The PDK used here is IHP SG13G2 with a modified .lib file: the timing, capacitance and power values were changed, while the .lef, .gds and wire RC files are unchanged. All results below are for the modified .lib, and differ from what the original PDK gives.

[src/rtl/axis_pkg.sv]
// Shared types and constants for the AXI-Stream frame generator.
package axis_pkg;

   typedef enum logic [1:0] {
      ST_IDLE,
      ST_SEND,
      ST_GAP
   } state_t;

   localparam int unsigned DEF_DATA_W = 8;
   localparam int unsigned DEF_LEN_W  = 8;
   localparam int unsigned DEF_GAP_W  = 4;

   localparam logic [7:0] LFSR_SEED = 8'h01;
   // Stages 8,6,5,4 of x^8+x^6+x^5+x^4+1 map to register bits 7,5,4,3
   localparam logic [7:0] LFSR_TAPS = 8'hB8;

   function automatic logic [7:0] lfsr_step(input logic [7:0] s);
      return {s[6:0], ^(s & LFSR_TAPS)};
   endfunction

endpackage

[src/rtl/axis_lfsr.sv]
// 8-bit Fibonacci LFSR payload source; only built with AXIS_FRAME_GEN_LFSR_EN.
`ifdef AXIS_FRAME_GEN_LFSR_EN
module axis_lfsr
   import axis_pkg::*;
(
   input  logic       clk,
   input  logic       rst,
   input  logic       load,
   input  logic       step,
   output logic [7:0] q
);

   always_ff @(posedge clk) begin
      if (rst || load) begin
         q <= LFSR_SEED;
      end else if (step) begin
         q <= lfsr_step(q);
      end
   end

endmodule
`endif

[src/rtl/axis_frame_gen.sv]
// AXI-Stream frame generator: runs of fixed-length frames separated by idle gaps.
// Define AXIS_FRAME_GEN_LFSR_EN to source the payload from axis_lfsr instead of a counter.
module axis_frame_gen
   import axis_pkg::*;
#(
   parameter int unsigned DATA_W = DEF_DATA_W,
   parameter int unsigned LEN_W  = DEF_LEN_W,
   parameter int unsigned GAP_W  = DEF_GAP_W
) (
   input  logic              clk,
   input  logic              rst,
   input  logic              start,
   input  logic [LEN_W-1:0]  frame_len,
   input  logic [GAP_W-1:0]  gap,
   input  logic [LEN_W-1:0]  num_frames,
   output logic [DATA_W-1:0] m_data,
   output logic              m_valid,
   input  logic              m_ready,
   output logic              m_last,
   output logic              busy,
   output logic              done,
   output logic [LEN_W-1:0]  frame_cnt
);

   state_t            state;
   logic [LEN_W-1:0]  len_q;
   logic [LEN_W-1:0]  nf_q;
   logic [LEN_W-1:0]  beat_cnt;
   logic [GAP_W-1:0]  gap_q;
   logic [GAP_W-1:0]  gap_cnt;
   logic              accept;
   logic              xfer;
   logic              beat_last;
   logic              run_end;
   logic [LEN_W-1:0]  len_eff;
   logic [LEN_W-1:0]  frame_nxt;
   logic [DATA_W-1:0] data_first;
   logic [DATA_W-1:0] data_nxt;

   // A start landing in the done cycle is dropped even though busy is already low
   assign accept    = start && (state == ST_IDLE) && !done;
   assign xfer      = m_valid && m_ready;
   assign len_eff   = (frame_len == '0) ? LEN_W'(1) : frame_len;
   assign beat_last = (beat_cnt == len_q - LEN_W'(1));
   assign frame_nxt = frame_cnt + LEN_W'(1);
   assign run_end   = (nf_q != '0) && (frame_nxt == nf_q);

`ifdef AXIS_FRAME_GEN_LFSR_EN
   logic [7:0] lfsr_q;

   axis_lfsr u_lfsr (
      .clk  (clk),
      .rst  (rst),
      .load (accept),
      .step (xfer),
      .q    (lfsr_q)
   );

   assign data_first = DATA_W'(LFSR_SEED);
   assign data_nxt   = DATA_W'(lfsr_step(lfsr_q));
`else
   assign data_first = '0;
   assign data_nxt   = m_data + DATA_W'(1);
`endif

   // Frame sequencing FSM with registered stream outputs
   always_ff @(posedge clk) begin
      if (rst) begin
         state     <= ST_IDLE;
         m_valid   <= 1'b0;
         m_last    <= 1'b0;
         m_data    <= '0;
         busy      <= 1'b0;
         done      <= 1'b0;
         frame_cnt <= '0;
         len_q     <= LEN_W'(1);
         nf_q      <= '0;
         gap_q     <= '0;
         gap_cnt   <= '0;
         beat_cnt  <= '0;
      end else begin
         done <= 1'b0;
         case (state)
            ST_IDLE: begin
               if (accept) begin
                  len_q     <= len_eff;
                  gap_q     <= gap;
                  nf_q      <= num_frames;
                  frame_cnt <= '0;
                  beat_cnt  <= '0;
                  m_data    <= data_first;
                  m_valid   <= 1'b1;
                  m_last    <= (len_eff == LEN_W'(1));
                  busy      <= 1'b1;
                  state     <= ST_SEND;
               end
            end
            ST_SEND: begin
               if (xfer) begin
                  m_data <= data_nxt;
                  if (beat_last) begin
                     frame_cnt <= frame_nxt;
                     beat_cnt  <= '0;
                     if (run_end) begin
                        state   <= ST_IDLE;
                        m_valid <= 1'b0;
                        m_last  <= 1'b0;
                        busy    <= 1'b0;
                        done    <= 1'b1;
                     end else if (gap_q != '0) begin
                        state   <= ST_GAP;
                        m_valid <= 1'b0;
                        m_last  <= 1'b0;
                        gap_cnt <= gap_q - GAP_W'(1);
                     end else begin
                        m_last <= (len_q == LEN_W'(1));
                     end
                  end else begin
                     beat_cnt <= beat_cnt + LEN_W'(1);
                     m_last   <= ((beat_cnt + LEN_W'(1)) == (len_q - LEN_W'(1)));
                  end
               end
            end
            ST_GAP: begin
               if (gap_cnt == '0) begin
                  state   <= ST_SEND;
                  m_valid <= 1'b1;
                  m_last  <= (len_q == LEN_W'(1));
               end else begin
                  gap_cnt <= gap_cnt - GAP_W'(1);
               end
            end
            default: state <= ST_IDLE;
         endcase
      end
   end

endmodule

[config.mk]
export PLATFORM = ihp-sg13g2
export DESIGN_NAME = axis_frame_gen
export DESIGN_NICKNAME = d
export VERILOG_FILES = /design/src/rtl/axis_pkg.sv /design/src/rtl/axis_lfsr.sv /design/src/rtl/axis_frame_gen.sv
export SDC_FILE = /design/constraint.sdc
export NUM_CORES = 1
export LEC_CHECK = 0
export BUFFER_PORTS_ARGS = -buffer_cell sg13g2_buf_2
export CELL_PAD_IN_SITES_DETAIL_PLACEMENT = 0
export CELL_PAD_IN_SITES_GLOBAL_PLACEMENT = 1
export CORE_ASPECT_RATIO = 1.4
export CORE_MARGIN = 20
export CORE_UTILIZATION = 42
export CTS_CLUSTER_SIZE = 5
export DETAILED_ROUTE_END_ITERATION = 6
export GPL_TIMING_DRIVEN = 0
export HOLD_SLACK_MARGIN = 0.1
export LIB_FILES = /design/modified/sg13g2_stdcell_typ_1p20V_25C.lib
export PLACE_DENSITY_LB_ADDON = 0.1
export SYNTH_ARGS = -nofsm -noshare
export SYNTH_HDL_FRONTEND = slang
export SYNTH_SLANG_ARGS = --single-unit
export TNS_END_PERCENT = 30
[constraint.sdc]
create_clock -name clk -period 1.93 [get_ports clk]
set_clock_uncertainty 0.1 [all_clocks]
set_input_delay 0.0965 -clock clk [delete_from_list [all_inputs] [get_ports clk]]
set_output_delay 0.0965 -clock clk [all_outputs]
set_load 0.1 [all_outputs]
[ihp-sg13g2_excerpts/config.mk]
# Some lines of ihp-sg13g2/config.mk
# A value set with ?= is a default, which the design's own settings replace.
export DONT_USE_CELLS += \
sg13g2_lgcp_1 \
sg13g2_sighold \
sg13g2_slgcp_1 \
sg13g2_dfrbp_2
export IO_PLACER_V ?= Metal2
export IO_PLACER_H ?= Metal3
export CORE_MARGIN ?= 17.5
export PLACE_DENSITY ?= 0.65
export MIN_ROUTING_LAYER    ?= Metal2
export MAX_ROUTING_LAYER    ?= Metal5
[ihp-sg13g2_excerpts/tech.lef]
# Some lines of ihp-sg13g2/lef/sg13g2_tech.lef
LAYER Metal2
  TYPE ROUTING ;
  DIRECTION VERTICAL ;
  PITCH 0.48 ;
  WIDTH 0.20 ;
END Metal2
LAYER Metal3
  TYPE ROUTING ;
  DIRECTION HORIZONTAL ;
  PITCH 0.42 ;
  WIDTH 0.20 ;
END Metal3
LAYER Metal4
  TYPE ROUTING ;
  DIRECTION VERTICAL ;
  PITCH 0.48 ;
  WIDTH 0.20 ;
END Metal4
LAYER Metal5
  TYPE ROUTING ;
  DIRECTION HORIZONTAL ;
  PITCH 0.42 ;
  WIDTH 0.20 ;
END Metal5
# Some lines of ihp-sg13g2/lef/sg13g2_stdcell.lef
SITE CoreSite
  CLASS CORE ;
  SIZE 0.48 BY 3.78 ;
END CoreSite
[ihp-sg13g2_excerpts/setRC.tcl]
# Some lines of ihp-sg13g2/setRC.tcl
# Resistance in kohm and capacitance in pF, per um of wire. Final timing uses extracted values instead.
set_layer_rc -layer Metal2 -resistance 2.53519E-03 -capacitance 1.69121E-04
set_layer_rc -layer Metal3 -resistance 1.54329E-03 -capacitance 1.82832E-04
set_layer_rc -layer Metal4 -resistance 6.31424E-04 -capacitance 1.66454E-04
set_layer_rc -layer Metal5 -resistance 6.84051E-04 -capacitance 8.57431E-05
set_wire_rc -signal -resistance 2.07259E-03 -capacitance 1.73072E-04
set_wire_rc -clock -resistance 2.48603E-03 -capacitance 1.44812E-04
[ihp-sg13g2_excerpts/modified/cells.lib]
/* modified .lib (not the original values) */
/* Excerpt of the modified library that the flow read. Cells: for some kinds of gate, the type with
   the most instances after synthesis of the first run. It also covers part of the worst setup path
   after synthesis of the first run. Some of that path's arcs have their delay table, with only the
   index points near the path's slews and loads. Where several tables fit an arc's edges, the
   slowest sets its delay; tables that set no delay on this path are left out. The other tables are
   samples, cut to their first index points. Other cells, attributes and tables are omitted. */
/* /design/modified/sg13g2_stdcell_typ_1p20V_25C.lib (modified) */
library (sg13g2_stdcell_typ_1p20V_25C) {
  delay_model : table_lookup;
  capacitive_load_unit (1,pf);
  leakage_power_unit : "1pW";
  time_unit : "1ns";
  voltage_unit : "1V";
  nom_voltage : 1.2;
  power_lut_template (POWER_7x7ds1) {
    variable_1 : input_transition_time;
    variable_2 : total_output_net_capacitance;
  }
  lu_table_template (TIMING_DELAY_7x7ds1) {
    variable_1 : input_net_transition;
    variable_2 : total_output_net_capacitance;
  }
  power_lut_template (passive_POWER_7x1ds1) {
    variable_1 : input_transition_time;
  }
  cell (sg13g2_a21oi_1) {
    area : 9.072;
    cell_leakage_power : 76.6996;
    pin (Y) {
      direction : "output";
      function : "!((A1*A2)+B1)";
      internal_power () {
        related_pin : "B1";
        rise_power (POWER_7x7ds1) {
          index_1 ("0.0186, 0.0966, 0.174");
          index_2 ("0.001, 0.0234, 0.039");
          values ( \
            "0.00211659, 0.00253889, 0.00249994", \
            "0.00206049, 0.00230401, 0.00234934", \
            "0.00220583, 0.00223176, 0.00228792" \
          );
        }
      }
    }
    pin (A1) {
      direction : "input";
      capacitance : 0.00316462;
      rise_capacitance : 0.00313522;
      fall_capacitance : 0.00319402;
    }
    pin (A2) {
      direction : "input";
      capacitance : 0.00320196;
      rise_capacitance : 0.00325061;
      fall_capacitance : 0.00315332;
    }
    pin (B1) {
      direction : "input";
      capacitance : 0.0030222;
      rise_capacitance : 0.00309624;
      fall_capacitance : 0.00294818;
    }
  }
  cell (sg13g2_a21oi_2) {
    area : 14.5152;
    pin (Y) {
      direction : "output";
      function : "!((A1*A2)+B1)";
      timing () {
        related_pin : "A2";
        timing_sense : negative_unate;
        timing_type : combinational;
        cell_rise (TIMING_DELAY_7x7ds1) {
          index_1 ("0.0186, 0.0966");
          index_2 ("0.001, 0.0468");
          values ( \
            "0.0509954, 0.185723", \
            "0.0785486, 0.218856" \
          );
        }
      }
    }
    pin (A1) {
      direction : "input";
      capacitance : 0.00610369;
      rise_capacitance : 0.00604602;
      fall_capacitance : 0.00616136;
    }
    pin (A2) {
      direction : "input";
      capacitance : 0.00638429;
      rise_capacitance : 0.00647993;
      fall_capacitance : 0.00628866;
    }
    pin (B1) {
      direction : "input";
      capacitance : 0.00592212;
      rise_capacitance : 0.00607073;
      fall_capacitance : 0.00577349;
    }
  }
  cell (sg13g2_and3_1) {
    area : 12.7008;
    cell_leakage_power : 117.33;
    pin (X) {
      direction : "output";
      function : "(A*B*C)";
      timing () {
        related_pin : "B";
        timing_sense : positive_unate;
        timing_type : combinational;
        cell_rise (TIMING_DELAY_7x7ds1) {
          index_1 ("0.0966, 0.174");
          index_2 ("0.001, 0.0234");
          values ( \
            "0.159631, 0.253342", \
            "0.187644, 0.283403" \
          );
        }
      }
    }
    pin (A) {
      direction : "input";
      capacitance : 0.00324572;
      rise_capacitance : 0.00323661;
      fall_capacitance : 0.00325482;
    }
    pin (B) {
      direction : "input";
      capacitance : 0.00321844;
      rise_capacitance : 0.00327236;
      fall_capacitance : 0.00316453;
    }
    pin (C) {
      direction : "input";
      capacitance : 0.00322877;
      rise_capacitance : 0.00329806;
      fall_capacitance : 0.00315949;
    }
  }
  cell (sg13g2_buf_1) {
    area : 7.2576;
    cell_leakage_power : 67.2934;
    pin (X) {
      direction : "output";
      function : "A";
    }
    pin (A) {
      direction : "input";
      capacitance : 0.00296504;
      rise_capacitance : 0.00300348;
      fall_capacitance : 0.00292661;
    }
  }
  cell (sg13g2_buf_4) {
    area : 14.5152;
    pin (X) {
      direction : "output";
      function : "A";
      timing () {
        related_pin : "A";
        timing_sense : positive_unate;
        timing_type : combinational;
        cell_rise (TIMING_DELAY_7x7ds1) {
          index_1 ("0.3294, 0.6408");
          index_2 ("0.001, 0.0936");
          values ( \
            "0.199037, 0.289592", \
            "0.267926, 0.36767" \
          );
        }
      }
    }
    pin (A) {
      direction : "input";
      capacitance : 0.00484982;
      rise_capacitance : 0.00505555;
      fall_capacitance : 0.00464409;
    }
  }
  cell (sg13g2_dfrbpq_1) {
    area : 48.9888;
    cell_leakage_power : 449.254;
    pin (Q) {
      direction : "output";
      function : "IQ";
      timing () {
        related_pin : "CLK";
        timing_sense : non_unate;
        timing_type : rising_edge;
        cell_rise (TIMING_DELAY_7x7ds1) {
          index_1 ("0.0186, 0.0966, 0.174");
          index_2 ("0.0648, 0.108");
          values ( \
            "0.457969, 0.620546", \
            "0.509519, 0.672203", \
            "0.544234, 0.706868" \
          );
        }
      }
    }
    pin (CLK) {
      direction : "input";
      capacitance : 0.00357289;
      rise_capacitance : 0.00383046;
      fall_capacitance : 0.00327238;
      internal_power () {
        rise_power (passive_POWER_7x1ds1) {
          index_1 ("0.0186, 0.0966, 0.174");
          values ( \
            "0.0138085, 0.0133256, 0.0133586" \
          );
        }
      }
    }
    pin (D) {
      direction : "input";
      capacitance : 0.00183131;
      rise_capacitance : 0.00181829;
      fall_capacitance : 0.00184434;
    }
    pin (RESET_B) {
      direction : "input";
      capacitance : 0.00656179;
      rise_capacitance : 0.0065746;
      fall_capacitance : 0.00655111;
    }
    ff (IQ,IQN) {
      clear : "RESET_B'";
      clocked_on : "CLK";
      next_state : "D";
    }
  }
  cell (sg13g2_inv_1) {
    area : 5.4432;
    cell_leakage_power : 48.5125;
    pin (Y) {
      direction : "output";
      function : "!(A)";
      timing () {
        related_pin : "A";
        timing_sense : negative_unate;
        timing_type : combinational;
        cell_rise (TIMING_DELAY_7x7ds1) {
          index_1 ("0.0186, 0.0966, 0.174");
          index_2 ("0.001, 0.0234");
          values ( \
            "0.0178913, 0.0738603", \
            "0.0346551, 0.11082", \
            "0.0430296, 0.140096" \
          );
        }
      }
    }
    pin (A) {
      direction : "input";
      capacitance : 0.00344094;
      rise_capacitance : 0.00350304;
      fall_capacitance : 0.00337885;
    }
  }
  cell (sg13g2_mux2_1) {
    area : 18.144;
    cell_leakage_power : 172.437;
    pin (X) {
      direction : "output";
      function : "(!S*A0)+(S*A1)";
      timing () {
        related_pin : "S";
        timing_sense : negative_unate;
        timing_type : combinational;
        when : "(A0 * !A1)";
        cell_fall (TIMING_DELAY_7x7ds1) {
          index_1 ("0.0186, 0.0966, 0.174");
          index_2 ("0.001, 0.0234");
          values ( \
            "0.189892, 0.280417", \
            "0.235629, 0.326056", \
            "0.264774, 0.35504" \
          );
        }
      }
    }
    pin (A0) {
      direction : "input";
      capacitance : 0.00264152;
      rise_capacitance : 0.00268186;
      fall_capacitance : 0.00260118;
    }
    pin (A1) {
      direction : "input";
      capacitance : 0.00274038;
      rise_capacitance : 0.00278056;
      fall_capacitance : 0.0027002;
    }
    pin (S) {
      direction : "input";
      capacitance : 0.00479779;
      rise_capacitance : 0.00484176;
      fall_capacitance : 0.00475383;
    }
  }
  cell (sg13g2_nand2_1) {
    area : 7.2576;
    cell_leakage_power : 69.8712;
    pin (Y) {
      direction : "output";
      function : "!(A*B)";
      internal_power () {
        related_pin : "B";
        rise_power (POWER_7x7ds1) {
          index_1 ("0.0186, 0.0966");
          index_2 ("0.001, 0.0234, 0.039");
          values ( \
            "0.0015537, 0.00167122, 0.00165156", \
            "0.00143219, 0.00156279, 0.00156693" \
          );
        }
      }
    }
    pin (A) {
      direction : "input";
      capacitance : 0.00343426;
      rise_capacitance : 0.00348389;
      fall_capacitance : 0.00338462;
    }
    pin (B) {
      direction : "input";
      capacitance : 0.00354396;
      rise_capacitance : 0.00368428;
      fall_capacitance : 0.00340364;
    }
  }
  cell (sg13g2_nand4_1) {
    area : 10.8864;
    pin (Y) {
      direction : "output";
      function : "!(A*B*C*D)";
      timing () {
        related_pin : "C";
        timing_sense : negative_unate;
        timing_type : combinational;
        cell_fall (TIMING_DELAY_7x7ds1) {
          index_1 ("0.0186, 0.0966");
          index_2 ("0.001, 0.0234");
          values ( \
            "0.10453, 0.33939", \
            "0.138389, 0.378975" \
          );
        }
      }
    }
    pin (A) {
      direction : "input";
      capacitance : 0.00341653;
      rise_capacitance : 0.00345394;
      fall_capacitance : 0.0033791;
    }
    pin (B) {
      direction : "input";
      capacitance : 0.0035823;
      rise_capacitance : 0.00369731;
      fall_capacitance : 0.00346729;
    }
    pin (C) {
      direction : "input";
      capacitance : 0.00360459;
      rise_capacitance : 0.00373472;
      fall_capacitance : 0.00347447;
    }
    pin (D) {
      direction : "input";
      capacitance : 0.00356921;
      rise_capacitance : 0.00371431;
      fall_capacitance : 0.00342413;
    }
  }
  cell (sg13g2_nor2_1) {
    area : 7.2576;
    cell_leakage_power : 49.7541;
    pin (Y) {
      direction : "output";
      function : "!(A+B)";
      timing () {
        related_pin : "A";
        timing_sense : negative_unate;
        timing_type : combinational;
        cell_rise (TIMING_DELAY_7x7ds1) {
          index_1 ("0.0186, 0.0966, 0.174");
          index_2 ("0.001, 0.0234");
          values ( \
            "0.0327194, 0.134875", \
            "0.0511763, 0.159151", \
            "0.061205, 0.180333" \
          );
        }
      }
    }
    pin (A) {
      direction : "input";
      capacitance : 0.00316231;
      rise_capacitance : 0.00313267;
      fall_capacitance : 0.00319195;
    }
    pin (B) {
      direction : "input";
      capacitance : 0.00303582;
      rise_capacitance : 0.00311248;
      fall_capacitance : 0.00295915;
    }
  }
  cell (sg13g2_o21ai_1) {
    area : 9.072;
    cell_leakage_power : 94.98;
    pin (Y) {
      direction : "output";
      function : "!((A1+A2)*B1)";
      timing () {
        related_pin : "A1";
        timing_sense : negative_unate;
        timing_type : combinational;
        cell_rise (TIMING_DELAY_7x7ds1) {
          index_1 ("0.0186, 0.0966, 0.174");
          index_2 ("0.001, 0.0234");
          values ( \
            "0.062831, 0.210209", \
            "0.0896274, 0.24067", \
            "0.107051, 0.266739" \
          );
        }
      }
    }
    pin (A1) {
      direction : "input";
      capacitance : 0.00357384;
      rise_capacitance : 0.00367203;
      fall_capacitance : 0.00347566;
    }
    pin (A2) {
      direction : "input";
      capacitance : 0.00354104;
      rise_capacitance : 0.00373919;
      fall_capacitance : 0.00334288;
    }
    pin (B1) {
      direction : "input";
      capacitance : 0.00340221;
      rise_capacitance : 0.0034976;
      fall_capacitance : 0.00330682;
    }
  }
  cell (sg13g2_or3_1) {
    area : 12.7008;
    pin (X) {
      direction : "output";
      function : "(A+B+C)";
      timing () {
        related_pin : "B";
        timing_sense : positive_unate;
        timing_type : combinational;
        cell_fall (TIMING_DELAY_7x7ds1) {
          index_1 ("0.0186, 0.0966, 0.174");
          index_2 ("0.001, 0.0234");
          values ( \
            "0.155009, 0.245744", \
            "0.189089, 0.280148", \
            "0.214374, 0.307347" \
          );
        }
      }
    }
    pin (A) {
      direction : "input";
      capacitance : 0.00233481;
      rise_capacitance : 0.00234433;
      fall_capacitance : 0.00232529;
    }
    pin (B) {
      direction : "input";
      capacitance : 0.00227487;
      rise_capacitance : 0.00230794;
      fall_capacitance : 0.00224179;
    }
    pin (C) {
      direction : "input";
      capacitance : 0.00216277;
      rise_capacitance : 0.00224945;
      fall_capacitance : 0.0020761;
    }
  }
  cell (sg13g2_or4_1) {
    area : 14.5152;
    cell_leakage_power : 88.1174;
    pin (X) {
      direction : "output";
      function : "(A+B+C+D)";
    }
    pin (A) {
      direction : "input";
      capacitance : 0.00232906;
      rise_capacitance : 0.00234092;
      fall_capacitance : 0.00231721;
    }
    pin (B) {
      direction : "input";
      capacitance : 0.00224744;
      rise_capacitance : 0.00227903;
      fall_capacitance : 0.00221585;
    }
    pin (C) {
      direction : "input";
      capacitance : 0.00221795;
      rise_capacitance : 0.00226383;
      fall_capacitance : 0.00217208;
    }
    pin (D) {
      direction : "input";
      capacitance : 0.00214406;
      rise_capacitance : 0.00223791;
      fall_capacitance : 0.00205021;
    }
  }
  cell (sg13g2_tiehi) {
    area : 7.2576;
    cell_leakage_power : 24.9684;
    pin (L_HI) {
      direction : "output";
      function : "1";
    }
  }
  cell (sg13g2_xnor2_1) {
    area : 14.5152;
    cell_leakage_power : 114.913;
    pin (Y) {
      direction : "output";
      function : "!(A^B)";
      timing () {
        related_pin : "A";
        timing_sense : non_unate;
        timing_type : combinational;
        cell_rise (TIMING_DELAY_7x7ds1) {
          index_1 ("0.0186, 0.0966, 0.174");
          index_2 ("0.001, 0.0234");
          values ( \
            "0.0543961, 0.186415", \
            "0.0819378, 0.218583", \
            "0.0990472, 0.246367" \
          );
        }
      }
    }
    pin (A) {
      direction : "input";
      capacitance : 0.00489096;
      rise_capacitance : 0.00491983;
      fall_capacitance : 0.00486208;
    }
    pin (B) {
      direction : "input";
      capacitance : 0.00442683;
      rise_capacitance : 0.00444536;
      fall_capacitance : 0.0044083;
    }
  }
}
# results with the modified .lib
Word level (Yosys, flattened, before mapping):

Cells that the tools add are included.

* add/sub/neg operators: 6
* eq/ne operators: 16
* muxes and demuxes: 42
* bitwise logic cells: 3
* reduce and logical (&&, ||, !) cells: 22

Operator list (number)
* 2-to-1 mux 8 bit: 7
* case mux 8 bit (2 select lines): 3
* adder 8 x 1 -> 8 bit, second input constant: 3
* equality test 8 bit: 3
* 2-to-1 mux 4 bit: 5
* equality test 8 x 1 -> 1 bit, second input constant: 2
* 2-to-1 mux 1 bit: 16
* != test 2 bit, second input constant: 8
* 2-to-1 mux 2 bit: 6
* AND reduction 6 bit: 2
* AND reduction 5 bit: 2
* logical NOT 8 bit: 1
* case mux 4 bit (2 select lines): 1
* AND reduction 4 bit: 2
* nonzero test 8 bit: 1
* subtractor 4 x 1 -> 4 bit, second input constant: 2
* subtractor 8 x 1 -> 8 bit, second input constant: 1
* case mux 1 bit (3 select lines): 2
* case mux 2 bit (3 select lines): 1
* logical AND 1 bit: 4
* logical NOT 4 bit: 1
* nonzero test 2 bit: 2
* nonzero test 4 bit: 1
* OR reduction 4 bit: 1
* 10 further kinds: 12

* bits in registers: 54
* output and inout port bits: 20
* word-level logic and storage cells: 101

Longest topological paths before layout:

Gate-level depths: netlist of the first run.

* depth after elaboration: 7
* gate-level depth with buffers: 12

Worst setup path before layout of the first run:

Ideal clock, no wire load.

* path type: register to register
* start point: reg frame_cnt[1]
* end point: reg gap_cnt[2]
* library setup time: 0.174 ns
* data arrival time: 2.326 ns
* slack: -0.670 ns
* cell stages (with the launch flop): 12
* clock period less this slack: 2.600 ns
* cell sequence: dfrbpq_1 -> buf_4 -> nand4_1 -> buf_1 -> or3_1 -> and4_1 -> a21o_1 -> a21oi_2 -> and3_1 -> buf_2 -> mux2_1 -> a21oi_1

* cells in the longest elaborated chain, start to end: 5

RTL lines
* start, declared: RTL line axis_frame_gen.sv:22 `output logic [LEN_W-1:0] frame_cnt`
* start signal, assigned: RTL line axis_frame_gen.sv:102 `frame_cnt <= frame_nxt;`
* adder 8 x 1 -> 8 bit: RTL line axis_frame_gen.sv:45 `assign frame_nxt = frame_cnt + LEN_W'(1);`
* equality test 8 bit: RTL line axis_frame_gen.sv:46 `assign run_end = (nf_q != '0) && (frame_nxt == nf_q);`
* logical AND 1 bit: RTL line axis_frame_gen.sv:46
* != test 2 bit (no source line)
* AND reduction 6 bit (no source line)
* end signal, assigned: RTL line axis_frame_gen.sv:114 `gap_cnt <= gap_q - GAP_W'(1);`
* end signal, assigned: RTL line axis_frame_gen.sv:130 `gap_cnt <= gap_cnt - GAP_W'(1);`
* end, declared: RTL line axis_frame_gen.sv:30 `logic [GAP_W-1:0] gap_cnt;`

Every way passes these cells.
A chain may end at the register's enable or synchronous reset.

Worst setup path after layout of the first run:

* start point: reg len_q[1]
* end point: reg beat_cnt[4]

* cells in the longest elaborated chain, start to end: 5

RTL lines
* start, declared: RTL line axis_frame_gen.sv:26 `logic [LEN_W-1:0] len_q;`
* start signal, assigned: RTL line axis_frame_gen.sv:86 `len_q <= len_eff;`
* subtractor 8 x 1 -> 8 bit: RTL line axis_frame_gen.sv:44 `assign beat_last = (beat_cnt == len_q - LEN_W'(1));`
* equality test 8 bit: RTL line axis_frame_gen.sv:44
* 2-to-1 mux 8 bit: RTL line axis_frame_gen.sv:101 `if (beat_last) begin`
* 2-to-1 mux 8 bit: RTL line axis_frame_gen.sv:99 `if (xfer) begin`
* case mux 8 bit (2 select lines): RTL line axis_frame_gen.sv:83 `case (state)`
* end signal, assigned: RTL line axis_frame_gen.sv:119 `beat_cnt <= beat_cnt + LEN_W'(1);`
* end, declared: RTL line axis_frame_gen.sv:28 `logic [LEN_W-1:0] beat_cnt;`

Every way passes these cells. The select of a mux whose other input is x is not followed.

Cells and area after synthesis of the first run, for the excerpt's cell types:

Instances and area
* nand2_1: number 63, total area 457.2 µm²
* dfrbpq_1: number 54, total area 2645.4 µm²
* a21oi_1: number 44, total area 399.2 µm²
* o21ai_1: number 33, total area 299.4 µm²
* nor2_1: number 32, total area 232.2 µm²
* inv_1: number 28, total area 152.4 µm²
* xnor2_1: number 19, total area 275.8 µm²
* buf_1: number 14, total area 101.6 µm²
* nand4_1: number 13, total area 141.5 µm²
* and3_1: number 6, total area 76.2 µm²
* mux2_1: number 4, total area 72.6 µm²
* buf_4: number 4, total area 58.1 µm²
* or4_1: number 4, total area 58.1 µm²
* a21oi_2: number 2, total area 29.0 µm²
* or3_1: number 2, total area 25.4 µm²
* tiehi: number 1, total area 7.3 µm²
* other types (19): number 127, total area 1369.5 µm²
* total: number 450, total area 6400.9 µm²

Worst setup path after synthesis of the first run, arc by arc:

Ideal clock, no wire load.

* path type: register to register
* launch clock arrival: 0.0000 ns

Arc by arc
* dfrbpq_1: arc CLK->Q, transitions rise->rise, slew at the input 0.0000 ns, fanout 2, output load 0.1051 pF, cell delay 0.5972 ns
* buf_4: arc A->X, transitions rise->rise, slew at the input 0.5854 ns, fanout 10, output load 0.0353 pF, cell delay 0.2920 ns
* nand4_1: arc C->Y, transitions rise->fall, slew at the input 0.0783 ns, fanout 1, output load 0.0029 pF, cell delay 0.1510 ns
* buf_1: arc A->X, transitions fall->fall, slew at the input 0.2102 ns, fanout 6, output load 0.0171 pF, cell delay 0.1650 ns
* or3_1: arc B->X, transitions fall->fall, slew at the input 0.0699 ns, fanout 1, output load 0.0031 pF, cell delay 0.1861 ns
* and4_1: arc C->X, transitions fall->fall, slew at the input 0.0470 ns, fanout 1, output load 0.0027 pF, cell delay 0.1126 ns
* a21o_1: arc B1->X, transitions fall->fall, slew at the input 0.0306 ns, fanout 2, output load 0.0097 pF, cell delay 0.1202 ns
* a21oi_2: arc A2->Y, transitions fall->rise, slew at the input 0.0562 ns, fanout 6, output load 0.0210 pF, cell delay 0.1243 ns
* and3_1: arc B->X, transitions rise->rise, slew at the input 0.1311 ns, fanout 1, output load 0.0035 pF, cell delay 0.1826 ns
* buf_2: arc A->X, transitions rise->rise, slew at the input 0.0442 ns, fanout 6, output load 0.0227 pF, cell delay 0.1088 ns
* mux2_1: arc S->X, transitions rise->fall, slew at the input 0.0618 ns, fanout 1, output load 0.0032 pF, cell delay 0.2241 ns
* a21oi_1: arc A1->Y, transitions fall->rise, slew at the input 0.0500 ns, fanout 1, output load 0.0018 pF, cell delay 0.0622 ns

* data arrival time: 2.3261 ns
* data required time: 1.6562 ns
* slack: -0.6699 ns

# results with the modified .lib
==> flow_summary.json, run 1 <==
{
  "powerDensity_nw_per_um2": 376,
  "whs_path_depth": 5,
  "final_cells": 661,
  "hpwl_um": 11100,
  "synth_ff_type": "dfrbpq_1",
  "drv_slew": 0,
  "n_tap_cell": 0,
  "ant_nets": 0,
  "cts-root-buf": "buf_8",
  "max_slew.worst_pin.slew_ns": 0.313,
  "drv_cap": 0,
  "fin_nets": 680,
  "synth_cell_type_count": 35,
  "start_kind": "flip-flop",
  "synth_warnings": 1,
  "diodes": 0,
  "yosys.cell_count.top_type": "nand2_1",
  "reg2reg_slack_ns": -0.19,
  "die_w_um": 144,
  "drcViolationCount": 0,
  "area_growth_pct": 36.8,
  "htreeDepth": 3,
  "relSlewSlack_pct": 87.5,
  "synth_area_per_cell_sq_um": 14.2,
  "synthTopCellsByArea": "dfrbpq_1 (41%), nand2_1 (7.1%), a21oi_1 (6.2%), o21ai_1 (4.7%), xnor2_1 (4.3%)",
  "port-buffer-count": 43,
  "wl_um": 14900,
  "setup_violations": 21,
  "vias_per_cell": 5.71,
  "overflow": 0,
  "drv_fanout": 0,
  "arrival_ns": 2.05,
  "drtIter0Drc": 193,
  "rsz0062_at_grt": "true",
  "cts.clk_slew.worst_paths_ns": 0.04,
  "synth_top_area_share_pct": 41.3,
  "drt_first_pass_iters": 4,
  "die_area_sq_um": 26900,
  "clk_path_buf_depth": 2,
  "dp_cells": 570,
  "worstReg2RegStart": "len_q[1]",
  "dieHeight_um": 186,
  "cts_tree": "done",
  "top_usage_layer": "Metal2",
  "numCtsBuffers": 9,
  "critPathKind": "reg2reg",
  "num_vias": 3775,
  "wl_metal3_um": 5590,
  "cts_sinks": 54,
  "synth_common_cells": "nand2_1 (63), dfrbpq_1 (54), a21oi_1 (44), o21ai_1 (33), nor2_1 (32)",
  "crit_fanout": 6,
  "synth_largest_area_cell": "dfrbpq_1",
  "use_metal3_pct": 10.0,
  "leakagePower_nw": 210,
  "grt_max_degree": 9,
  "track_usage_pct": 7.67,
  "clk_latency_ns": 0.21,
  "ios": 44,
  "grt_pass1_wl_um": 23100,
  "final_util_pct": 60.1,
  "ys_ff_latch": 54,
  "grtUsagemetal4_pct": 0.265,
  "r2r_cells": 14,
  "core_area_sq_um": 14600,
  "period_needed_ns": 2.12,
  "grt_pass1_vias": 3548,
  "synthesis.area_sq_um": 6400,
  "ir_drop_uv": 4950,
  "required_ns": 1.87,
  "finalSetupTns_ns": -1.76,
  "end_kind": "flip-flop",
  "holdCritPathClass": "in2reg",
  "yosysSeqAreaShare_pct": 41.3,
  "gp_congestion": 0.505,
  "syn_inst": 450,
  "hold_violations": 0,
  "r2r-end": "beat_cnt[4]",
  "pre_cts_slack_ns": -0.964,
  "wl_per_cell_um": 22.5,
  "failed_checks": "negative setup slack",
  "grt_antenna_before_repair": 0,
  "status": "finished, violations left",
  "setup_slack_ns": -0.185,
  "num_rows": 37,
  "min_from": "rst",
  "use_metal2_pct": 22.2,
  "drive_above_1_share_pct": 20.4,
  "start_util_pct": 43.9,
  "hold_path_end": "beat_cnt[7]",
  "wl_metal4_um": 740,
  "finalCritPeriodShare_pct": 110,
  "wl_metal2_um": 8510,
  "timing.fmax_mhz": 473
}
timing repair:
item | CTS | global route
gates cloned | 0 | 0
hold buffers | 20 | 0
pin swaps | 41 | 19
endpoints found under the setup margin | 53 | 42
gates resized for setup | 61 | 21
endpoints found under the hold margin | 20 | 0
setup buffers | 51 | 14
cell families (layout without fill, tap and decap cells):
group,after synthesis,after routing,share of synthesized area [%]
AO/OA/AOI/OAI,93,93,14.0
XOR/XNOR,27,27,6.12
buffers and inverters,60,218,7.63
flip-flops,54,54,41.3
multiplexers,4,4,1.13
other,1,54,0.113
AND/OR/NAND/NOR,211,211,29.7
metal layers:
metal   vias to the layer above  share of wire (%)
Metal5                        -               0.17
Metal4                        2                5.0
Metal3                      121                 38
Metal2                     1690                 57
Metal1                     1962                  -
final cells by class:
cell class,count,area (sq um)
flip-flops and latches,54,2670
fillers,804,5810
clock inverters,2,10.9
tie cells,54,392
multi-input cells,335,3390
inverters,28,152
repair buffers,149,1600
plain buffers,25,290
clock buffers,14,249
worst max-delay path: stages, from the launching register on:
cell      delay (ns)
dfrbpq_2        0.27
buf_8           0.09
or4_1           0.32
nand3_1         0.09
nand3_1         0.15
a21oi_2         0.13
nor2_2          0.07
buf_8           0.09
buf_16          0.08
nor3_2          0.09
buf_2           0.13
buf_8           0.09
buf_1           0.09
nand3_1         0.12
o21ai_1         0.06
report_power, final:
group	internal [mW]	total [mW]	switching, mW
clock	0.424	0.767	0.343
combinational	0.261	0.540	0.279
sequential	1.96	1.98	0.0279
total	2.64	3.29	0.650
worst max path at each step:
stage / startpoint / endpoint / slack [ns] / cells after the start
after floorplan: frame_cnt[0] / gap_cnt[2] / -0.31 / 11
after global placement: len_q[0] / gap_cnt[0] / -0.50 / 10
after detailed placement: len_q[0] / beat_cnt[5] / -0.96 / 15
after CTS: frame_cnt[0] / gap_cnt[2] / -0.21 / 11
after global routing: len_q[1] / beat_cnt[5] / -0.29 / 13
final: len_q[1] / beat_cnt[4] / -0.19 / 14
flip-flops by register name, summed over array words and instances, names as in the netlist, 2 cells and up:
signal     count
beat_cnt       8
frame_cnt      8
len_q          8
m_data         8
nf_q           8
gap_cnt        4
gap_q          4
state          2
cells in the final DEF, fill, tap and decap left out, types with 2 or more instances in the layout:
| master | n |
|---|---|
| a21o_1 | 2 |
| a21oi_1 | 39 |
| a21oi_2 | 7 |
| a221oi_1 | 3 |
| a22oi_1 | 9 |
| and2_2 | 2 |
| and3_1 | 6 |
| and4_1 | 2 |
| buf_1 | 74 |
| buf_2 | 62 |
| buf_4 | 6 |
| buf_8 | 24 |
| dfrbpq_1 | 40 |
| dfrbpq_2 | 14 |
| dlygate4sd3_1 | 20 |
| inv_1 | 30 |
| mux2_1 | 4 |
| nand2_1 | 59 |
| nand2_2 | 4 |
| nand2b_1 | 6 |
| nand3_1 | 24 |
| nand3b_1 | 6 |
| nand4_1 | 13 |
| nor2_1 | 30 |
| nor2_2 | 3 |
| nor2b_1 | 12 |
| nor3_1 | 18 |
| nor3_2 | 5 |
| nor4_1 | 6 |
| nor4_2 | 6 |
| o21ai_1 | 33 |
| or3_1 | 2 |
| or4_1 | 4 |
| tiehi | 54 |
| xnor2_1 | 19 |
| xor2_1 | 8 |
per-stage QoR:
stage	area, sq um	hold slack, ns	power [mW]
after CTS	8560	0.110	3.29
after floorplan	6830	0.131	2.27
after global placement	7220	0.204	2.37
after global routing	8760	0.131	3.40
after detailed placement	7400	0.210	2.39
final	8760	0.124	3.29
No activity file was read; power rests on OpenSTA's default activity.
==> run 2: changes to the inputs <==
--- a/config.mk
+++ b/config.mk
@@ -6,9 +6,9 @@
 export NUM_CORES = 1
 export LEC_CHECK = 0
 export BUFFER_PORTS_ARGS = -buffer_cell sg13g2_buf_2
+export CAP_MARGIN = 20
 export CELL_PAD_IN_SITES_DETAIL_PLACEMENT = 0
 export CELL_PAD_IN_SITES_GLOBAL_PLACEMENT = 1
-export CORE_ASPECT_RATIO = 1.4
 export CORE_MARGIN = 20
 export CORE_UTILIZATION = 42
 export CTS_CLUSTER_SIZE = 5
# results with the modified .lib
==> run 2 against run 1 <==
The run still ends with negative setup slack unresolved. Flip-flop and latch count stayed put. Clock power is 28% lower. First-iteration DRC count is 2.6% higher. Sequential share of layout area hardly changed. Largest cell class unchanged. Largest power group unchanged.
==> flow_summary.json, run 2 (same netlist as run 1, synthesis figures left out) <==
{
  "ios": 44,
  "powerDensity_nw_per_um2": 352,
  "status": "finished, violations left",
  "wl_metal4_um": 578,
  "die_w_um": 163,
  "holdCritPathClass": "in2reg",
  "cts.clk_slew.worst_paths_ns": 0.07,
  "ir_drop_uv": 4260,
  "cts-root-buf": "buf_4",
  "grt_max_degree": 9,
  "seqPwrFrac_pct": 63.9,
  "place_area_sq_um": 7400,
  "period_needed_ns": 2.25,
  "dieHeight_um": 163,
  "drv_cap": 0,
  "ant_nets": 0,
  "wl_um": 15200,
  "overflow": 0,
  "diodes": 0,
  "track_usage_pct": 7.84,
  "p_comb_share_pct": 18.1,
  "cts_sinks": 54,
  "fin_area_sq_um": 8750,
  "drv_slew": 0,
  "setup_slack_ns": -0.321,
  "clk_path_buf_depth": 2,
  "nFillCells": 816,
  "p_sw_share_pct": 20.6,
  "timing.fmax_mhz": 444,
  "grt_pass1_wl_um": 23900,
  "wl_metal2_um": 8160,
  "p_sw_uw": 636,
  "hold_violations": 0,
  "hpwl_um": 10700,
  "required_ns": 1.93,
  "grt_antenna_before_repair": 0,
  "drive_above_1_share_pct": 20.3,
  "fin_nets": 694,
  "p_clk_share_pct": 18.0,
  "layout_common_cells": "buf_1 (86), buf_2 (64), nand2_1 (59)",
  "n_tap_cell": 0,
  "relSlewSlack_pct": 88.2,
  "numCtsBuffers": 9,
  "arrival_ns": 2.25,
  "clk_latency_ns": 0.28,
  "cts_tree": "done",
  "htreeDepth": 3,
  "start_util_pct": 44.5,
  "leakagePower_nw": 202,
  "crit_fanout": 6,
  "start_kind": "flip-flop",
  "wl_metal3_um": 6450,
  "fin_hold_ws_ns": 0.186,
  "critPathKind": "reg2reg",
  "core_area_sq_um": 14400,
  "rsz0062_at_grt": "true",
  "layout_commonest_cell": "buf_1",
  "drtIter0Drc": 198,
  "max_slew.worst_pin.slew_ns": 0.295,
  "die_area_sq_um": 26700,
  "num_rows": 31,
  "area_growth_pct": 36.8,
  "end_kind": "flip-flop",
  "drv_fanout": 0,
  "finalCritPeriodShare_pct": 117,
  "gp_congestion": 0.494,
  "p_int_mw": 2.44,
  "port-buffer-count": 43,
  "grt_pass1_vias": 3685,
  "drt_first_pass_iters": 5,
  "vias_per_cell": 5.54,
  "failed_checks": "negative setup slack",
  "num_vias": 3739,
  "pre_cts_slack_ns": -0.909,
  "wl_per_cell_um": 22.5,
  "total_power_mw": 3.08,
  "setup_violations": 23,
  "drcViolationCount": 0
}
==> run 2: layer usage <==
layer / global-route usage [%] / vias up / part of all wire, %
Metal1: - / 1983 / -
Metal3: 12.0 / 105 / 42
Metal4: 0.103 / 0 / 3.8
Metal5: 0 / - / 0
Metal2: 20.2 / 1651 / 54
==> run 2: metrics by stage <==
stage / cells / setup TNS [ns] / util (%)
floorplan: 503 / -1.02 / -
global placement: 546 / -15.55 / 50.2
detailed placement: 570 / -27.21 / 51.4
CTS: 662 / -2.88 / 59.1
global route: 675 / -7.68 / 60.8
finish: 675 / -3.96 / 60.8
==> run 2: timing repair <==
item	in CTS	in global routing
gates cloned	0	0
gates resized for setup	48	35
setup buffers	59	18
setup endpoints to repair	53	49
pin swaps	40	23
hold endpoints to repair	24	0
hold buffers	22	0
==> run 2: path summary, 6_finish.rpt <==
path                                     to        start  slack (ns)  cells after the start
worst max-delay path            beat_cnt[2]  beat_cnt[1]       -0.32                     20
worst min-delay path               state[0]        start        0.19                      6
worst max register to register  beat_cnt[2]  beat_cnt[1]       -0.32                     20
worst min register to register       m_last       m_last        0.31                      2
==> run 2: power groups by stage <==
stage,Combinational (mW),Sequential (mW),Clock (mW)
floorplan,0.252,2.02,0
global placement,0.371,2.00,0
detailed placement,0.391,2.00,0
CTS,0.498,1.96,0.574
global route,0.599,1.97,0.621
finish,0.557,1.97,0.556
==> run 2: final cells by class <==
class                           count  area [sq um]  area share [%]
Clock inverter                      2          10.9           0.124
Buffer                             24           252            2.88
Inverter                           28           152            1.74
Timing Repair Buffer              164          1730            19.8
Sequential cell                    54          2670            30.5
Multi-Input combinational cell    335          3380            38.6
Clock buffer                       14           167            1.91
Tie cell                           54           392            4.48
==> run 2: worst max-delay path: stages (launching register included) <==
cell and delay [ns]:
dfrbpq_2 0.30, buf_8 0.10, and2_1 0.14, buf_1 0.09, buf_1 0.08, buf_1 0.08
buf_1 0.07, buf_1 0.07, buf_1 0.07, buf_1 0.08, buf_1 0.09, buf_1 0.08
buf_1 0.07, buf_1 0.07, buf_1 0.08, buf_1 0.09, buf_1 0.08, buf_1 0.07
buf_1 0.09, nand3_1 0.10, o21ai_1 0.06
==> run 3: changes to the inputs <==
--- a/config.mk
+++ b/config.mk
@@ -10,13 +10,14 @@
 export CELL_PAD_IN_SITES_DETAIL_PLACEMENT = 0
 export CELL_PAD_IN_SITES_GLOBAL_PLACEMENT = 1
 export CORE_MARGIN = 20
-export CORE_UTILIZATION = 42
+export CORE_UTILIZATION = 50
 export CTS_CLUSTER_SIZE = 5
 export DETAILED_ROUTE_END_ITERATION = 6
 export GPL_TIMING_DRIVEN = 0
 export HOLD_SLACK_MARGIN = 0.1
 export LIB_FILES = /design/modified/sg13g2_stdcell_typ_1p20V_25C.lib
 export PLACE_DENSITY_LB_ADDON = 0.1
+export RECOVER_POWER = 50
 export SYNTH_ARGS = -nofsm -noshare
 export SYNTH_HDL_FRONTEND = slang
 export SYNTH_SLANG_ARGS = --single-unit
==> constraint.sdc (replaced) <==
create_clock -name clk -period 2.7 [get_ports clk]
set_clock_uncertainty 0.1 [all_clocks]
set_input_delay 0.135 -clock clk [delete_from_list [all_inputs] [get_ports clk]]
set_output_delay 0.135 -clock clk [all_outputs]
set_load 0.1 [all_outputs]
# results with the modified .lib
==> run 3 against run 2 <==
The flow now finishes without violations. Flip-flop and latch count stayed put. Combinational power is 45% lower. Design area is 10% lower. Wire length is 13% lower. Die area is 12% lower. Register-to-register slack better by 0.50 ns. Sequential share of layout area is 3.1 points higher. Non-clock buffer count is 64 lower. Total power is 33% lower. Clock-buffer cell count is 5 lower. Setup slack better by 0.50 ns. Highest routed layer is now Metal5.
==> flow_summary.json, run 3 (same netlist as run 1, synthesis figures left out) <==
{
  "arrival_ns": 2.54,
  "gp_congestion": 0.492,
  "area_growth_pct": 22.9,
  "drtIter0Drc": 184,
  "clk_latency_ns": 0.28,
  "start_kind": "flip-flop",
  "cp_top_family": "simple AND/OR/NAND/NOR gates",
  "wl_metal2_um": 6630,
  "finalCritPeriodShare_pct": 93.4,
  "crit_fanout": 8,
  "leakagePower_nw": 161,
  "overflow": 0,
  "cts-root-buf": "buf_4",
  "n_tap_cell": 0,
  "hold_violations": 0,
  "r2r-end": "gap_cnt[0]",
  "critPathSlowestCell": "dfrbpq_1",
  "reg2reg_slack_ns": 0.18,
  "ant_nets": 0,
  "r2r_cells": 14,
  "critical_path_buf_inv_count": 6,
  "grt_pass1_vias": 3470,
  "wl_per_cell_um": 21.7,
  "num_rows": 29,
  "worstPathCellList": "buf_8, buf_1, or4_1, buf_1, a21oi_1, nor4_1, nand4_1, buf_1, nor2_2, buf_8, buf_2, nand3_1, mux2_1, nor3_2",
  "drcViolationCount": 0,
  "dieHeight_um": 153,
  "relSlewSlack_pct": 81.3,
  "htreeDepth": 3,
  "cp-startpoint": "len_q[0]",
  "ios": 44,
  "cpMostUsedCell": "buf_1",
  "fin_hold_ws_ns": 0.182,
  "end_kind": "flip-flop",
  "cts.clk_slew.worst_paths_ns": 0.06,
  "layout_common_cells": "nand2_1 (63), buf_1 (58), dfrbpq_1 (54), tiehi (54), a21oi_1 (43)",
  "fin_nets": 630,
  "grt_antenna_before_repair": 0,
  "core_area_sq_um": 12400,
  "cts_sinks": 54,
  "start_util_pct": 51.8,
  "finalSetupTns_ns": 0,
  "nFillCells": 682,
  "rsz0062_at_grt": "false",
  "drv_slew": 0,
  "drt_first_pass_iters": 4,
  "vias_per_cell": 5.71,
  "holdCritPathClass": "in2reg",
  "port-buffer-count": 43,
  "hpwl_um": 10100,
  "setup_violations": 0,
  "status": "complete, no violations",
  "grt_max_degree": 9,
  "numCtsBuffers": 9,
  "worstReg2RegStart": "len_q[0]",
  "die_area_sq_um": 23500,
  "drv_cap": 0,
  "period_needed_ns": 2.52,
  "final_cells": 606,
  "required_ns": 2.72,
  "wl_metal3_um": 6000,
  "cts_tree": "done",
  "wl_metal4_um": 509,
  "max_slew.worst_pin.slew_ns": 0.468,
  "max_stage_delay_ns": 0.29,
  "clk_path_buf_depth": 2,
  "diodes": 0,
  "wl_um": 13200,
  "drive_above_1_share_pct": 10.2,
  "grt_pass1_wl_um": 21200,
  "drv_fanout": 0,
  "dp_cells": 570,
  "cp.depth": 14,
  "layout_commonest_cell": "nand2_1",
  "critPathKind": "reg2reg",
  "num_vias": 3462,
  "track_usage_pct": 7.75,
  "powerDensity_nw_per_um2": 262,
  "die_w_um": 153,
  "final_util_pct": 63.6,
  "ir_drop_uv": 6460,
  "endpoint": "gap_cnt[0]",
  "timing.fmax_mhz": 396
}
run 3: cell count changes in the layout (fill, tap and decap cells not counted), sizes merged:
cell / previous run / this run
buf: 179 / 110
run 3: what timing repair did:
item                                    4_1_cts  5_1_grt
endpoints found under the hold margin        22        0
gates resized for setup                       2        5
endpoints found under the setup margin        6        7
pin swaps                                     1        1
setup buffers                                 2        1
hold buffers                                 22        0
run 3: how the worst min path moves through the flow:
stage,startpoint,end,slack [ns],cells past startpoint
final,start,state[0],0.18,5
after global routing,start,state[0],0.20,5
after CTS,start,state[0],0.17,5
after detailed placement,gap[1],gap_q[1],0.25,3
after global placement,num_frames[4],nf_q[4],0.24,3
after floorplan,gap[0],gap_q[0],0.17,2
run 3: metal layers:
metal / GRT usage (%) / part of all wire (%) / vias to the layer above
Metal1: - / - / 1845
Metal4: 0 / 3.9 / 2
Metal3: 12.5 / 46 / 88
Metal2: 19.4 / 50 / 1527
Metal5: 0 / 0.30 / -
run 3: area by class of cell:
cell class	instances	area (sq um)	share of cell area [%]
inverter	28	152	1.94
sequential	54	2650	33.6
tie	54	392	4.98
timing repair buffer	92	914	11.6
buffer	32	336	4.27
multi-input combinational	335	3280	41.8
clock buffer	9	131	1.66
clock inverter	2	10.9	0.138
run 3: where the power goes:
part	internal [mW]	switching (mW)	total [mW]
Combinational	0.129	0.179	0.308
Sequential	1.39	0.0160	1.40
Clock	0.141	0.208	0.350
Total	1.66	0.403	2.06
run 3: metrics by stage:
| stage | power (mW) | worst slack (ns) | instance area, sq um |
|---|---|---|---|
| floorplan | 1.62 | 0.100 | 6790 |
| global placement | 1.68 | 0.352 | 7180 |
| detailed placement | 1.70 | -0.0789 | 7350 |
| CTS | 2.07 | 0.0258 | 7880 |
| global route | 2.13 | 0.0276 | 7870 |
| finish | 2.06 | 0.177 | 7870 |
run 3: worst reg2reg max path, stage by stage (launching register included):
cell,delay (ns)
dfrbpq_1,0.29
buf_8,0.10
buf_1,0.17
or4_1,0.18
buf_1,0.14
a21oi_1,0.06
nor4_1,0.13
nand4_1,0.22
buf_1,0.14
nor2_2,0.08
buf_8,0.10
buf_2,0.15
nand3_1,0.20
mux2_1,0.25
nor3_2,0.07
